**config.mk**
```make
export PLATFORM = asap7
export DESIGN_NAME = cpu_run_ctrl
export DESIGN_NICKNAME = d
export VERILOG_FILES = /design/src/rtl/cpu_run_ctrl_pkg.sv /design/src/rtl/btn_debounce.sv /design/src/rtl/cpu_run_ctrl.sv
export SDC_FILE = /design/constraint.sdc
export NUM_CORES = 1
export LEC_CHECK = 0
export ABC_AREA = 1
export BUFFER_PORTS_ARGS = -buffer_cell BUFx2_ASAP7_75t_R
export CAP_MARGIN = 10
export CORE_UTILIZATION = 30
export CORNER = TC
export CTS_BUF_LIST = BUFx4_ASAP7_75t_R
export CTS_CLUSTER_DIAMETER = 5
export DETAILED_ROUTE_END_ITERATION = 10
export PLACE_DENSITY = 0.45
export SLEW_MARGIN = 15
export SYNTH_ARGS = -nofsm -noshare
export SYNTH_HDL_FRONTEND = slang
export SYNTH_SLANG_ARGS = --single-unit
```
**constraint.sdc**
```tcl
# times in ps, capacitances in fF
create_clock -name clk -period 450 [get_ports clk]
set_input_delay 0 -clock clk [delete_from_list [all_inputs] [get_ports clk]]
set_output_delay 0 -clock clk [all_outputs]
set_load 0.5 [all_outputs]
```
**src/rtl/cpu_run_ctrl_pkg.sv**
```systemverilog
// Shared definitions for the CPU run controller: mode encoding, button indices,
// and the speed-to-period helper.
package cpu_run_ctrl_pkg;

    typedef enum logic [1:0] {
        MODE_HALT  = 2'd0,
        MODE_RUN   = 2'd1,
        MODE_STEP  = 2'd2,
        MODE_BREAK = 2'd3
    } mode_e;

    localparam int BTN_RUN  = 0;
    localparam int BTN_STEP = 1;
    localparam int BTN_CLR  = 2;

    // Each speed step divides the base period by 4; a zero period means tick every cycle.
    function automatic logic [31:0] tick_period(input logic [31:0] divisor,
                                                input logic [1:0]  speed);
        logic [31:0] p;
        p = divisor >> {speed, 1'b0};
        if (p == 32'd0) begin
            p = 32'd1;
        end
        return p;
    endfunction

endpackage

```
**src/rtl/btn_debounce.sv**
```systemverilog
// One push-button path: 2-FF synchroniser, debouncer that accepts a new level after
// DEBOUNCE_CYCLES consecutive differing samples, and a registered rising-edge pulse.
module btn_debounce #(
    parameter int DEBOUNCE_CYCLES = 500000
) (
    input  logic clk,
    input  logic rst_n,
    input  logic raw,
    output logic press
);

    localparam int CW = $clog2(DEBOUNCE_CYCLES + 1);

    logic          sync1;
    logic          sync2;
    logic          level;
    logic          level_d;
    logic [CW-1:0] cnt;

    // A sample equal to the accepted level restarts the run, so bounces never accumulate.
    always_ff @(posedge clk or negedge rst_n) begin
        if (!rst_n) begin
            sync1   <= 1'b0;
            sync2   <= 1'b0;
            level   <= 1'b0;
            level_d <= 1'b0;
            cnt     <= '0;
            press   <= 1'b0;
        end else begin
            sync1   <= raw;
            sync2   <= sync1;
            if (sync2 == level) begin
                cnt <= '0;
            end else if (cnt == CW'(DEBOUNCE_CYCLES - 1)) begin
                level <= sync2;
                cnt   <= '0;
            end else begin
                cnt <= cnt + 1'b1;
            end
            level_d <= level;
            press   <= level & ~level_d;
        end
    end

endmodule

```
**src/rtl/cpu_run_ctrl.sv**
```systemverilog
// Execution controller: turns debounced buttons, speed switches and a PC breakpoint
// into a one-cycle CPU enable tick with HALT / RUN / STEP / BREAK modes.
module cpu_run_ctrl
    import cpu_run_ctrl_pkg::*;
#(
    parameter int DIVISOR         = 50000000,
    parameter int DEBOUNCE_CYCLES = 500000,
    parameter int ADDR_WIDTH      = 6,
    parameter int CNT_WIDTH       = 16
) (
    input  logic                  clk,
    input  logic                  rst_n,
    input  logic [2:0]            btn,
    input  logic [1:0]            speed_sel,
    input  logic [ADDR_WIDTH-1:0] pc,
    input  logic [ADDR_WIDTH-1:0] bp_addr,
    input  logic                  bp_en,
    output logic                  tick,
    output logic [1:0]            mode,
    output logic                  bp_hit,
    output logic [CNT_WIDTH-1:0]  tick_count
);

    logic [2:0]  press;
    mode_e       state;
    mode_e       state_next;
    logic [1:0]  speed_r;
    logic [31:0] div;
    logic [31:0] period;
    logic        resume;
    logic        resume_next;
    logic        tick_next;
    logic        bp_hit_next;
    logic        run_p;
    logic        step_p;
    logic        clr_p;
    logic        cand;
    logic        bp_match;

    for (genvar i = 0; i < 3; i++) begin : g_btn
        btn_debounce #(
            .DEBOUNCE_CYCLES(DEBOUNCE_CYCLES)
        ) u_btn (
            .clk  (clk),
            .rst_n(rst_n),
            .raw  (btn[i]),
            .press(press[i])
        );
    end

    assign run_p    = press[BTN_RUN];
    assign step_p   = press[BTN_STEP];
    assign clr_p    = press[BTN_CLR];
    assign period   = tick_period(32'(DIVISOR), speed_r);
    assign cand     = (state == MODE_RUN) && (div == period - 32'd1);
    // resume lets the first tick after BREAK step off the breakpoint address.
    assign bp_match = bp_en && (pc == bp_addr) && !resume;
    assign mode     = state;

    always_ff @(posedge clk or negedge rst_n) begin
        if (!rst_n) begin
            state <= MODE_HALT;
        end else begin
            state <= state_next;
        end
    end

    always_comb begin
        state_next = state;
        case (state)
            MODE_HALT: begin
                if (run_p) state_next = MODE_RUN;
                else if (step_p) state_next = MODE_STEP;
            end
            MODE_STEP: state_next = MODE_HALT;
            MODE_RUN: begin
                if (run_p) state_next = MODE_HALT;
                else if (cand && bp_match) state_next = MODE_BREAK;
            end
            MODE_BREAK: begin
                if (run_p) state_next = MODE_RUN;
                else if (step_p) state_next = MODE_STEP;
                else if (clr_p) state_next = MODE_HALT;
            end
            default: state_next = MODE_HALT;
        endcase
    end

    always_comb begin
        tick_next   = (state_next == MODE_STEP) ||
                      ((state == MODE_RUN) && !run_p && cand && !bp_match);
        bp_hit_next = (state_next == MODE_BREAK);
        resume_next = 1'b0;
        if ((state == MODE_BREAK) && run_p) begin
            resume_next = 1'b1;
        end else if ((state == MODE_RUN) && (state_next == MODE_RUN) && !tick_next) begin
            resume_next = resume;
        end
    end

    always_ff @(posedge clk or negedge rst_n) begin
        if (!rst_n) begin
            tick       <= 1'b0;
            bp_hit     <= 1'b0;
            resume     <= 1'b0;
            speed_r    <= 2'd0;
            div        <= 32'd0;
            tick_count <= '0;
        end else begin
            tick       <= tick_next;
            bp_hit     <= bp_hit_next;
            resume     <= resume_next;
            speed_r    <= speed_sel;
            tick_count <= tick_count + {{(CNT_WIDTH-1){1'b0}}, tick_next};
            // Divider restarts on RUN entry, outside RUN and whenever the speed changes.
            if ((state != MODE_RUN) || (state_next != MODE_RUN) || (speed_sel != speed_r)) begin
                div <= 32'd0;
            end else if (div >= period - 32'd1) begin
                div <= 32'd0;
            end else begin
                div <= div + 32'd1;
            end
        end
    end

endmodule

```
After elaboration in Yosys (flattened, before gate mapping)

Cells that the tools add are included.

Register bits: 127
Latch bits: 0
RAM bits: 0
ROM bits: 0
Input port bits: 20
Output and inout bits: 20
Logic and storage cells: 101
Memories kept: 0

Add/sub/neg operators: 6
Multipliers: 0
Divide/modulo/power cells: 0
$lt $le $gt $ge: 1
Equality and inequality tests: 18
Shift operators: 1
Multiplexer cells: 19
Bitwise gates (word level): 9
Reduce and logical (&&, ||, !) cells: 22

Operators by type and width:

| kind                                               | count |
|---|---|
| 2-to-1 mux 19 bit                                  | 6 |
| 2-to-1 mux 32 bit                                  | 3 |
| adder 19 x 1 -> 19 bit, second input constant      | 3 |
| == test 19 bit, second input constant              | 3 |
| adder 32 x 1 -> 32 bit, second input constant      | 1 |
| == test 32 bit                                     | 1 |
| >= comparator 32 bit                               | 1 |
| zero test 32 bit                                   | 1 |
| >> shifter 26 x 3 -> 32 bit, first input constant  | 1 |
| subtractor 32 x 1 -> 32 bit, second input constant | 1 |
| adder 16 x 1 -> 16 bit                             | 1 |
| 2-to-1 mux 2 bit                                   | 7 |
| logical AND 1 bit                                  | 10 |
| == test 2 bit, second input constant               | 4 |
| case mux 2 bit (4 select lines)                    | 1 |
| == test 6 bit                                      | 1 |
| NOT 1 bit                                          | 6 |
| AND reduction 2 bit                                | 3 |
| == test 2 x 1 -> 1 bit, second input constant      | 2 |
| zero test 1 bit                                    | 4 |
| != test 2 x 1 -> 1 bit, second input constant      | 2 |
| bitwise AND 1 bit                                  | 3 |
| == test 1 bit                                      | 3 |
| logical OR 1 bit                                   | 3 |
| 4 further kinds                                    | 5 |

Depth between registers and ports, before layout

Gate-level depths: netlist (run 1).

Word-level depth: 16
Depth in mapped cells: 16
Depth with buffers taken out: 15

Cells and area by module

From an unflattened synthesis (run 1), not the netlist that was laid out.

Cells, all modules: 878
Area, all modules: 117.165 um^2

By module, submodules not included:

| module       | instances | cells each | area an instance (um^2) | seq. area each (um^2) |
|---|---|---|---|---|
| btn_debounce | 3         | 146        | 20.266                  | 9.098 |
| cpu_run_ctrl | 1         | 440        | 56.366                  | 18.575 |

Worst setup path before layout (run 1)

Ideal clock, no wire load.

Path type: register to register
Start point: reg div[1]
End point: reg div[24]
Setup time: 25.2 ps
Arrival: 366.9 ps
Required time: 424.8 ps
Path slack: 57.9 ps
Stages on the path, launching flop included: 12
Buffers on the path: 0
Clock period less this slack: 392.1 ps
Cell sequence: DFFASRHQNx1 -> NOR2x1 -> AND2x2 -> NAND2x1 -> NOR2x1 -> AND3x1 -> AND4x1 -> NAND3x1 -> NOR3x1 -> NAND3x1 -> OR2x2 -> AOI21x1

Longest elaborated chain between the ends: 10
Elaborated cells on any way between the ends: 13
Classes of those cells: add/sub (1); order compare (1); eq/ne (2); mux (5); reduce/logical (4)

Ends and longest elaborated chain:

| element                         | RTL line            | source |
|---|---|---|
| from (decl)                     | cpu_run_ctrl.sv:28  | `logic [31:0] div;` |
| from (signal assigned)          | cpu_run_ctrl.sv:121 | `div <= div + 32'd1;` |
| == test 32 bit                  | cpu_run_ctrl.sv:55  | `assign cand = (state == MODE_RUN) && (div == period - 32'd1);` |
| logical AND 1 bit               | cpu_run_ctrl.sv:55  |  |
| logical AND 1 bit               | cpu_run_ctrl.sv:78  | `else if (cand && bp_match) state_next = MODE_BREAK;` |
| 2-to-1 mux 2 bit                | cpu_run_ctrl.sv:78  |  |
| 2-to-1 mux 2 bit                | cpu_run_ctrl.sv:77  | `if (run_p) state_next = MODE_HALT;` |
| case mux 2 bit (4 select lines) | cpu_run_ctrl.sv:70  | `case (state)` |
| != test 2 x 1 -> 1 bit          | cpu_run_ctrl.sv:116 | `if ((state != MODE_RUN) \|\| (state_next != MODE_RUN) \|\| (speed_sel != speed_r)) begin` |
| logical OR 1 bit (2 in series)  | cpu_run_ctrl.sv:116 |  |
| 2-to-1 mux 32 bit (*)           | cpu_run_ctrl.sv:116 |  |

Every way passes the cells marked *; elsewhere a longest branch is shown, timed or not.
A chain may end at the register's enable or synchronous reset.

Worst setup path after layout (run 1)

Start point: reg div[0]
End point: reg div[24]

The elaborated chain is that of the path after synthesis.

==> summary.md, run 1 <==
| Metric | Value |
|---|---|
| Boundary pin count | `40` |
| Post-layout instance area | `115 sq um` |
| Final non-filler cell total | `1054` |
| Starting DRT DRC Count | `89` |
| Std-Cell Rows | `66` |
| Vias in the first global route | `5911` |
| Sum Neg Setup Slack | `0 ps` |
| Drt total wl | `1.72 mm` |
| Min Tclk post-route | `430 ps` |
| Register area share after synthesis | `46.7%` |
| Total CTS buffers | `17` |
| R2R depth | `11` |
| Failing checks | `hold timing` |
| Hold Crit Class | `primary input to async pin` |
| GPL Wtd Cong | `0.547` |
| Die height | `20.1 microns` |
| Post-route total power | `0.460 mW` |
| Syn Area/Cell | `0.140 sq um` |
| Vias per cell | `5.99` |
| Post-synth ARST share | `100%` |
| Clk sinks | `121` |
| DR WL/cell | `1.63 microns` |
| Commonest non-fill, non-tap cell in the layout | `INVx1` |
| R2R Path Start | `div[0]$_DFF_PN0_` |
| Cells after DPL | `991` |
| PD cells | `3990 nW/um^2` |
| Placed Instance Area | `110 sq um` |
| Area taken by multi-input logic gates | `45.6 sq um` |
| Clock Path Buffers | `2` |
| Worst-path clk slew | `25 ps` |
| Overall Global Routing Usage | `5.36%` |
| H-tree depth | `4` |
| DR pass1 iterations | `5` |
| Dpl hpwl | `1.25 mm` |
| Crit path DAT | `487 ps` |
| Final worst-path cycle share | `95.5%` |
| Synth area leaders | `DFFASRHQNx1 47%, NAND2x1 7.8%, AND3x1 6.4%` |
| Starting Density | `30.6%` |
| Worst skew pair latency | `76 ps` |
| Die X-Extent | `20.1 microns` |
| Die ar. | `404 sq um` |
| Max Clock Skew | `6.69 ps` |
| Yosys top cell area share | `46.7%` |
| RSZ-0062 raised after global routing | `false` |
| Post-Syn Instances | `703` |
| Largest net degree at the start of global routing | `97` |
| Synth area leader | `DFFASRHQNx1` |
| Final Max Slew Viols | `0` |
| Vias | `6318` |
| ANT nets after route | `0` |
| Final worst slack | `20.1 ps` |
| First-pass GRT wire length | `2.84 mm` |
| Final net count | `929` |
| Syn-to-layout area delta | `17.3%` |
| Worst slack, placed | `17.9 ps` |
| R2r setup slk | `20 ps` |
| CP endpoint kind | `register` |
| Sequential cell area | `45.9 sq um` |
| Ys Warns | `1` |
| Endpoints failing setup | `0` |
| Top_reg_cell synth | `DFFASRHQNx1` |
| Postcts setup bufs | `0` |
| TritonCTS clock tree | `done` |
| Distinct cells, synth | `37` |
| Placeable Area | `321 sq um` |
| Total gr overflow | `0` |
| CTS root buf | `BUFx4` |
| # Max-Cap Violations | `0` |
| Hold Slack | `-2.46 ps` |
| Slew margin rel. | `41.0%` |
| Actual transition at the worst max-transition pin | `189 ps` |
| Hold Vio Cnt, Final | `6` |
| Final Util | `35.8%` |
| DRC viols | `0` |
| Critical path class | `register to register` |
| RR Endpoint | `div[24]$_DFF_PN0_` |
| Seq cells post-synth | `121` |
| Status | `finished with violations` |
| Worst path required time | `507 ps` |
| Highest-count cells in the layout ignoring fill and taps | `126 x INVx1, 121 x DFFASRHQNx1, 121 x TIEHIx1` |
| I/O Buffers | `39` |
| Total inserted antenna cells | `0` |
| Startpoint Class | `register` |
| Fill count | `1654` |
| Crit Path Max Fanout | `7` |
| Pleak | `78.6 nW` |
| Peak supply drop | `0.00139 V` |
| Synthesized cell area | `98.2 sq um` |
| Layout cell share with drive strength beyond 1 | `21.9%` |
| Max Clk Rate | `2330 MHz` |
-- worst max-delay path by stage --
| stage | start | slack (ps) | end |
|---|---|---|---|
| 2_1_floorplan | div[1]$_DFF_PN0_ | 58 | div[24]$_DFF_PN0_ |
| 3_3_place_gp | div[0]$_DFF_PN0_ | 17 | div[24]$_DFF_PN0_ |
| 3_5_place_dp | speed_r[1]$_DFF_PN0_ | 18 | div[2]$_DFF_PN0_ |
| 4_1_cts | speed_r[1]$_DFF_PN0_ | 14 | div[8]$_DFF_PN0_ |
| 5_1_grt | speed_r[0]$_DFF_PN0_ | 4 | div[2]$_DFF_PN0_ |
| 6_report | div[0]$_DFF_PN0_ | 20 | div[24]$_DFF_PN0_ |
-- report_power, final --
group	total (mW)	internal (mW)	switching (mW)
registers	0.193	0.190	0.00239
clock network	0.223	0.0866	0.137
logic	0.0441	0.0154	0.0286
-- cells in the mapped netlist, types with 6 or more instances --
library cell,number
AND3x1,72
OA21x2,20
NAND3x1,12
AND2x2,30
AO21x1,21
AND4x1,8
OAI21x1,15
INVx1,126
NOR2x1,66
AOI21x1,27
NOR3x1,7
XOR2x2,18
OR4x1,7
DFFASRHQNx1,121
XNOR2x2,6
OR3x1,15
NAND2x1,87
-- what timing repair did --
| action | 4_1_cts | 5_1_grt |
|---|---|---|
| endpoints found under the setup margin | 0 | 6 |
| resized for setup | 0 | 1 |
| hold endpoints to repair | 31 | 1 |
| hold buffers | 30 | 1 |
-- flip-flops by register name (all words and copies together), names as in the netlist --
signal / count
bp_hit: 1
div: 26
g_btn.u_btn.cnt: 57
g_btn.u_btn.level: 3
g_btn.u_btn.level_d: 3
g_btn.u_btn.press: 3
g_btn.u_btn.sync1: 3
g_btn.u_btn.sync2: 3
mode: 2
resume: 1
speed_r: 2
tick: 1
tick_count: 16
-- area by class of cell --
type,count,share of cell area [%]
tap,132,3.34
timing repair buffer,76,5.00
clock buffer,18,1.59
sequential,121,39.8
clock inverter,14,1.09
tie,121,4.59
inverter,130,5.01
multi-input combinational,442,39.6
-- worst max-delay path, stage by stage (launching register included) --
cell	delay, ps
DFFASRHQNx1	81
NOR2x1	24
AND2x2	28
NAND2x1	16
NOR2x1	24
AND3x1	42
AND4x1	49
NAND3x1	30
NOR3x1	43
NAND3x1	26
OR2x2	32
AOI21x1	12
-- kinds of logic (layout without fill, tap and decap cells) --
group / Yosys count / count (layout) / synth area share [%]
other cells: 1 / 121 / 0.0445
xor+xnor: 30 / 30 / 4.99
compound gates: 87 / 87 / 9.47
simple gates: 325 / 325 / 32.0
flops: 121 / 121 / 46.7
buf+inv: 139 / 238 / 6.83
-- per-layer routing --
layer,GRT usage [%],share of wire [%],wire length [microns],vias up
M7,0,0,0,-
M6,0,0,0,0
M5,1.29,1.9,32,0
M4,1.63,3.8,66,35
M3,10.4,48,823,135
M2,12.9,46,793,3637
M1,-,-,-,2511
Power figures use the tool's default switching activity.
==> inputs of run 2 (changes only) <==
--- a/config.mk
+++ b/config.mk
@@ -6,7 +6,7 @@
 export NUM_CORES = 1
 export LEC_CHECK = 0
 export ABC_AREA = 1
-export BUFFER_PORTS_ARGS = -buffer_cell BUFx2_ASAP7_75t_R
+export BUFFER_PORTS_ARGS = -buffer_cell BUFx4_ASAP7_75t_R
 export CAP_MARGIN = 10
 export CORE_UTILIZATION = 30
 export CORNER = TC
==> run 2 against run 1 <==
Compared with the run above: the run now ends clean; highest routed layer unchanged; combinational power rose by 7.0%; largest power group unchanged; sequential power about the same; core utilization is 0.35 points higher; cell area grew 0.97%; first-iteration DRC count increased by 18%.
==> summary.md, run 2 (synthesis gave the netlist of run 1 again) <==
| Metric | Value |
|---|---|
| Status | `completed` |
| Peak supply drop | `0.00123 V (-12%)` |
| First-pass GRT wire length | `2.91 mm (+2.5%)` |
| Sequential fraction of design power | `43.1% (+1.2 points)` |
| Final Max Slew Viols | `0 (unchanged)` |
| Commonest non-fill, non-tap cell in the layout | `INVx1` |
| Min Tclk post-route | `429 ps (-1.03 ps)` |
| Placeable Area | `321 sq um (unchanged)` |
| Sw Share | `35.6% (-0.85 points)` |
| Die ar. | `404 sq um (unchanged)` |
| Slowest-stage cell, CP | `DFFASRHQNx1` |
| Critical path class | `register to register` |
| Worst slack, placed | `16.3 ps (-1.63 ps)` |
| # Max-Cap Violations | `0 (unchanged)` |
| Final non-filler cell total | `1057 (+0.28%)` |
| Worst path required time | `505 ps (-2 ps)` |
| Syn-to-layout area delta | `18.5%` |
| Overall Global Routing Usage | `5.57% (+0.21 points)` |
| Die X-Extent | `20.1 microns (unchanged)` |
| Gate power share | `10.6% (+1.0 points)` |
| Clk sinks | `121 (unchanged)` |
| CTS root buf | `BUFx4` |
| Worst skew pair latency | `77 ps (about the same)` |
| CP endpoint kind | `register` |
| Biggest register | `g_btn.u_btn.cnt` |
| Dpl hpwl | `1.26 mm (+1.0%)` |
| Psw | `0.159 mW (-5.4%)` |
| PD cells | `3830 nW/um^2 (-4.1%)` |
| Largest net degree at the start of global routing | `56 (-42%)` |
| CP peak stage delay | `79 ps (-2 ps)` |
| Final worst slack | `21.1 ps (+1.03 ps)` |
| Startpoint Class | `register` |
| Max Clk Rate | `2330 MHz (+0.24%)` |
| Worst-path cell chain | `NOR2x1 > AND2x2 > NAND2x1 > NOR2x1 > AND3x1 > AND4x1 > NAND3x1 > NOR3x1 > NAND3x1 > OR2x2 > AOI21x1` |
| Endpoints failing setup | `0 (unchanged)` |
| Highest-count cells in the layout ignoring fill and taps | `126 x INVx1, 121 x DFFASRHQNx1, 121 x TIEHIx1` |
| Crit path DAT | `484 ps (-3 ps)` |
| Placed Instance Area | `111 sq um (+1.0%)` |
| Layout cell share with drive strength beyond 1 | `22.2% (+0.25 points)` |
| Sequential cell area | `45.9 sq um (unchanged)` |
| Clock Path Buffers | `2 (unchanged)` |
| Max Clock Skew | `6.50 ps (-0.193 ps)` |
| Slew margin rel. | `61.5% (+20 points)` |
| DRC viols | `0 (unchanged)` |
| Starting Density | `30.6% (unchanged)` |
| DR pass1 iterations | `3 (-2)` |
| Std-Cell Rows | `66 (unchanged)` |
| Hold Slack | `10.0 ps (+12.5 ps)` |
| Pint | `0.287 mW (-1.8%)` |
| Hold path cells | `7` |
| Final net count | `932 (+0.32%)` |
| H-tree depth | `4 (unchanged)` |
| Actual transition at the worst max-transition pin | `123 ps (-65.5 ps)` |
| I/O Buffers | `39 (unchanged)` |
| Worst-path clk slew | `23 ps (-2 ps)` |
| ANT nets after route | `0 (unchanged)` |
| Clk network pwr share | `46.3% (-2.3 points)` |
| Starting DRT DRC Count | `105 (+18%)` |
| Post-layout instance area | `116 sq um (+0.97%)` |
| Total gr overflow | `0 (unchanged)` |
| Final Util | `36.2% (+0.35 points)` |
| Pleak | `81.4 nW (+3.6%)` |
| Vias per cell | `5.98 (-0.19%)` |
| Fill count | `1681 (+1.6%)` |
| DR WL/cell | `1.66 microns (+1.7%)` |
| Sum Neg Setup Slack | `0 ps (unchanged)` |
| R2R Path Start | `div[0]$_DFF_PN0_` |
| RSZ-0062 raised after global routing | `false` |
| Cells after DPL | `992 (+0.10%)` |
| Vias | `6324 (+0.095%)` |
| Hold Vio Cnt, Final | `0 (-6)` |
| GPL Wtd Cong | `0.524 (-4.2%)` |
| Hold_sp | `bp_addr[3]` |
| Total CTS buffers | `17 (unchanged)` |
| R2r setup slk | `21 ps (about the same)` |
| Largest registers | `g_btn.u_btn.cnt: 57 flops, div: 26 flops, tick_count: 16 flops` |
| Drt total wl | `1.75 mm (+2.0%)` |
| TritonCTS clock tree | `done` |
| Crit Path Max Fanout | `7 (unchanged)` |
| Post-route total power | `0.446 mW (-3.1%)` |
| Final worst-path cycle share | `95.3% (-0.23 points)` |
| Boundary pin count | `40 (unchanged)` |
| Largest register FFs | `57 (unchanged)` |
| Vias in the first global route | `5996 (+1.4%)` |
| Die height | `20.1 microns (unchanged)` |
| R2R depth | `11 (unchanged)` |
| Area taken by multi-input logic gates | `45.6 sq um (unchanged)` |
| RR Endpoint | `div[24]$_DFF_PN0_` |
| Hold EP | `mode[1]$_DFF_PN0_` |
| Hold Crit Class | `primary input to register` |
| Total inserted antenna cells | `0 (unchanged)` |
run 2: cell count changes in the layout (fill, tap and decap cells not counted), sizes merged:
cell,change
BUF,+2
INV,+1
run 2: worst max-delay path, delay by kind of cell (launching register included):
| family | cells | cell delay (ps) |
|---|---|---|
| AOI/OAI and AO/OA | 1 | 12 |
| and+or+nand+nor | 10 | 315 |
| DFF | 1 | 79 |
run 2: metal layers:
layer / wire length [microns] / up-vias / GRT usage [%]
M2: 797 / 3618 / 13.3
M3: 848 / 154 / 10.9
M1: - / 2517 / -
M4: 67 / 35 / 1.58
M5: 36 / 0 / 1.53
M7: 0 / - / 0
M6: 0 / 0 / 0
run 2: cell type report:
class	count	share of cell area [%]
clock buffer	17	1.49
clock inverter	15	0.915
inverter	130	4.95
multi-input combinational	442	39.2
sequential	121	39.4
tap	132	3.31
tie	121	4.55
timing repair buffer	79	6.18
run 2: power groups by stage:
stage / Sequential [mW] / Combinational (mW) / Clock (mW)
6_report: 0.192 / 0.0472 / 0.206
5_1_grt: 0.192 / 0.0508 / 0.223
4_1_cts: 0.192 / 0.0469 / 0.214
3_5_place_dp: 0.198 / 0.0421 / 0
3_3_place_gp: 0.198 / 0.0421 / 0
2_1_floorplan: 0.198 / 0.0284 / 0
run 2: how the worst max path moves through the flow:
stage | startpoint | to | slack (ps) | cells past startpoint
2_1_floorplan | div[1]$_DFF_PN0_ | div[24]$_DFF_PN0_ | 58 | 11
6_report | div[0]$_DFF_PN0_ | div[24]$_DFF_PN0_ | 21 | 11
5_1_grt | div[0]$_DFF_PN0_ | div[24]$_DFF_PN0_ | 0.9 | 11
3_5_place_dp | speed_r[1]$_DFF_PN0_ | div[7]$_DFF_PN0_ | 16 | 14
3_3_place_gp | div[0]$_DFF_PN0_ | div[24]$_DFF_PN0_ | 18 | 11
4_1_cts | speed_r[1]$_DFF_PN0_ | div[1]$_DFF_PN0_ | 13 | 14
run 2: what timing repair did:
| item | in CTS | in global routing |
|---|---|---|
| setup buffers | 0 | 2 |
| hold buffers | 30 | 1 |
| setup endpoints to repair | 0 | 15 |
| endpoints found under the hold margin | 61 | 1 |
==> inputs of run 3 (changes only) <==
--- a/config.mk
+++ b/config.mk
@@ -14,6 +14,7 @@
 export CTS_CLUSTER_DIAMETER = 5
 export DETAILED_ROUTE_END_ITERATION = 10
 export PLACE_DENSITY = 0.45
+export RECOVER_POWER = 50
 export SLEW_MARGIN = 15
 export SYNTH_ARGS = -nofsm -noshare
 export SYNTH_HDL_FRONTEND = slang
==> run 3 against run 2 <==
Compared with the run above: clock power hardly changed; core utilization is essentially flat; cell area fell by 0.11%; final cell count is the same; clock skew decreased by 0.45 ps; sequential power hardly changed; first-iteration DRC count rose by 4.8%; critical path depth did not move; fmax down 0.24%; combinational power down 1%; critical endpoint unchanged; largest power group unchanged.
==> summary.md, run 3 (synthesis gave the netlist of run 1 again) <==
| Metric | Value |
|---|---|
| M3 wire len | `846 microns (-0.24%)` |
| # Max-Cap Violations | `0 (unchanged)` |
| Placeable Area | `321 sq um (unchanged)` |
| Post-layout instance area | `116 sq um (-0.11%)` |
| Die height | `20.1 microns (unchanged)` |
| Boundary pin count | `40 (unchanged)` |
| RSZ-0062 raised after global routing | `false` |
| Top Layer Used | `M5` |
| Vias in the first global route | `5996 (unchanged)` |
| Worst skew pair latency | `76 ps (about the same)` |
| Total inserted antenna cells | `0 (unchanged)` |
| Largest net degree at the start of global routing | `56 (unchanged)` |
| DRC viols | `0 (unchanged)` |
| Final net count | `932 (unchanged)` |
| Max Clk Rate | `2330 MHz (-0.24%)` |
| Vias per cell | `5.98 (about the same)` |
| Clock Path Buffers | `2 (unchanged)` |
| Std-Cell Rows | `66 (unchanged)` |
| Dpl hpwl | `1.26 mm (unchanged)` |
| WL M2 | `789 microns (-1.0%)` |
| Pleak | `81.2 nW (-0.29%)` |
| Crit Path Max Fanout | `7 (unchanged)` |
| Die X-Extent | `20.1 microns (unchanged)` |
| CTS root buf | `BUFx4` |
| Final Max Slew Viols | `0 (unchanged)` |
| Slew margin rel. | `16.5% (-45 points)` |
| H-tree depth | `4 (unchanged)` |
| CP endpoint kind | `register` |
| Worst path required time | `505 ps (about the same)` |
| Sum Neg Setup Slack | `0 ps (unchanged)` |
| Largest register FFs | `57 (unchanged)` |
| Hold Crit Class | `primary input to register` |
| Routed wl M4 | `72 microns (+7.5%)` |
| Final non-filler cell total | `1057 (unchanged)` |
| Total gr overflow | `0 (unchanged)` |
| Max Clock Skew | `6.04 ps (-0.452 ps)` |
| Placed Instance Area | `111 sq um (unchanged)` |
| PD cells | `3830 nW/um^2 (about the same)` |
| Peak supply drop | `0.00123 V (-0.13%)` |
| Hold Vio Cnt, Final | `0 (unchanged)` |
| Highest-count cells in the layout ignoring fill and taps | `126 x INVx1, 121 x DFFASRHQNx1, 121 x TIEHIx1` |
| Die ar. | `404 sq um (unchanged)` |
| Starting Density | `30.6% (unchanged)` |
| Worst-path clk slew | `23 ps (about the same)` |
| Startpoint Class | `register` |
| Commonest non-fill, non-tap cell in the layout | `INVx1` |
| Final worst slack | `20.1 ps (-1.04 ps)` |
| First-pass GRT wire length | `2.91 mm (unchanged)` |
| Hold Slack | `11.0 ps (+0.952 ps)` |
| Worst slack, placed | `16.3 ps (unchanged)` |
| Total CTS buffers | `17 (unchanged)` |
| Final worst-path cycle share | `95.5% (+0.23 points)` |
| Crit path DAT | `485 ps (about the same)` |
| Fill count | `1681 (unchanged)` |
| Syn-to-layout area delta | `18.3%` |
| Starting DRT DRC Count | `110 (+4.8%)` |
| Cells after DPL | `992 (unchanged)` |
| Drt total wl | `1.75 mm (-0.23%)` |
| Layout cell share with drive strength beyond 1 | `22.2% (unchanged)` |
| Critical path class | `register to register` |
| DR WL/cell | `1.65 microns (-0.23%)` |
| Min Tclk post-route | `430 ps (+1.04 ps)` |
| Vias | `6322 (-0.032%)` |
| Status | `completed` |
| GPL Wtd Cong | `0.524 (unchanged)` |
| Overall Global Routing Usage | `5.57% (unchanged)` |
| Largest registers | `g_btn.u_btn.cnt: 57 flops, div: 26 flops, tick_count: 16 flops` |
| DR pass1 iterations | `3 (unchanged)` |
| I/O Buffers | `39 (unchanged)` |
| Biggest register | `g_btn.u_btn.cnt` |
| TritonCTS clock tree | `done` |
| ANT nets after route | `0 (unchanged)` |
| Clk sinks | `121 (unchanged)` |
| Actual transition at the worst max-transition pin | `267 ps (+144 ps)` |
| Endpoints failing setup | `0 (unchanged)` |
==> run 3: critical path, stage by stage, from the launching register on <==
cell	delay, ps
DFFASRHQNx1	79
NOR2x1	24
AND2x2	27
NAND2x1	15
NOR2x1	24
AND3x1	42
AND4x1	49
NAND3x1	32
NOR3x1	43
NAND3x1	26
OR2x2	32
AOI21x1	12
==> run 3: metal layers <==
| metal | vias up | GRT usage [%] |
|---|---|---|
| M2 | 3614 | 13.3 |
| M6 | 0 | 0 |
| M1 | 2517 | - |
| M7 | - | 0 |
| M3 | 152 | 10.9 |
| M5 | 0 | 1.53 |
| M4 | 39 | 1.58 |
==> run 3: path summary, 6_finish.rpt <==
kind | start | endpoint | slack (ps) | depth (start not counted)
max | div[0]$_DFF_PN0_ | div[24]$_DFF_PN0_ | 20 | 11
max in group asynchronous | rst_n | tick_count[7]$_DFF_PN0_ | 320 | 6
min reg2reg | g_btn[1].u_btn.sync1$_DFF_PN0_ | g_btn[1].u_btn.sync2$_DFF_PN0_ | 47 | 1
min in group asynchronous | rst_n | g_btn[2].u_btn.cnt[4]$_DFF_PN0_ | 40 | 6
max reg2reg | div[0]$_DFF_PN0_ | div[24]$_DFF_PN0_ | 20 | 11
min | bp_addr[3] | mode[1]$_DFF_PN0_ | 11 | 7
==> run 3: final cells by class <==
cell class | instances | area, sq um | area share, %
tie | 121 | 5.29 | 4.55
clock buffer | 17 | 1.74 | 1.49
sequential | 121 | 45.9 | 39.5
tap | 132 | 3.85 | 3.31
inverter | 130 | 5.76 | 4.96
timing repair buffer | 79 | 7.06 | 6.07
clock inverter | 15 | 1.06 | 0.916
multi-input combinational | 442 | 45.6 | 39.2
==> run 3: per-stage QoR <==
step | util (%) | power (mW)
2_1_floorplan | - | 0.227
3_3_place_gp | 34.5 | 0.240
3_5_place_dp | 34.5 | 0.241
4_1_cts | 36.1 | 0.453
5_1_grt | 36.2 | 0.466
6_report | 36.2 | 0.445
==> run 3: where the power goes <==
group	internal, mW	switching, mW
registers	0.190	0.00188
logic	0.0172	0.0294
clock network	0.0789	0.127
==> run 3: timing repair <==
item	4_1_cts	5_1_grt
hold buffers	30	1
endpoints found under the hold margin	61	1
endpoints found under the setup margin	0	15
setup buffers	0	2
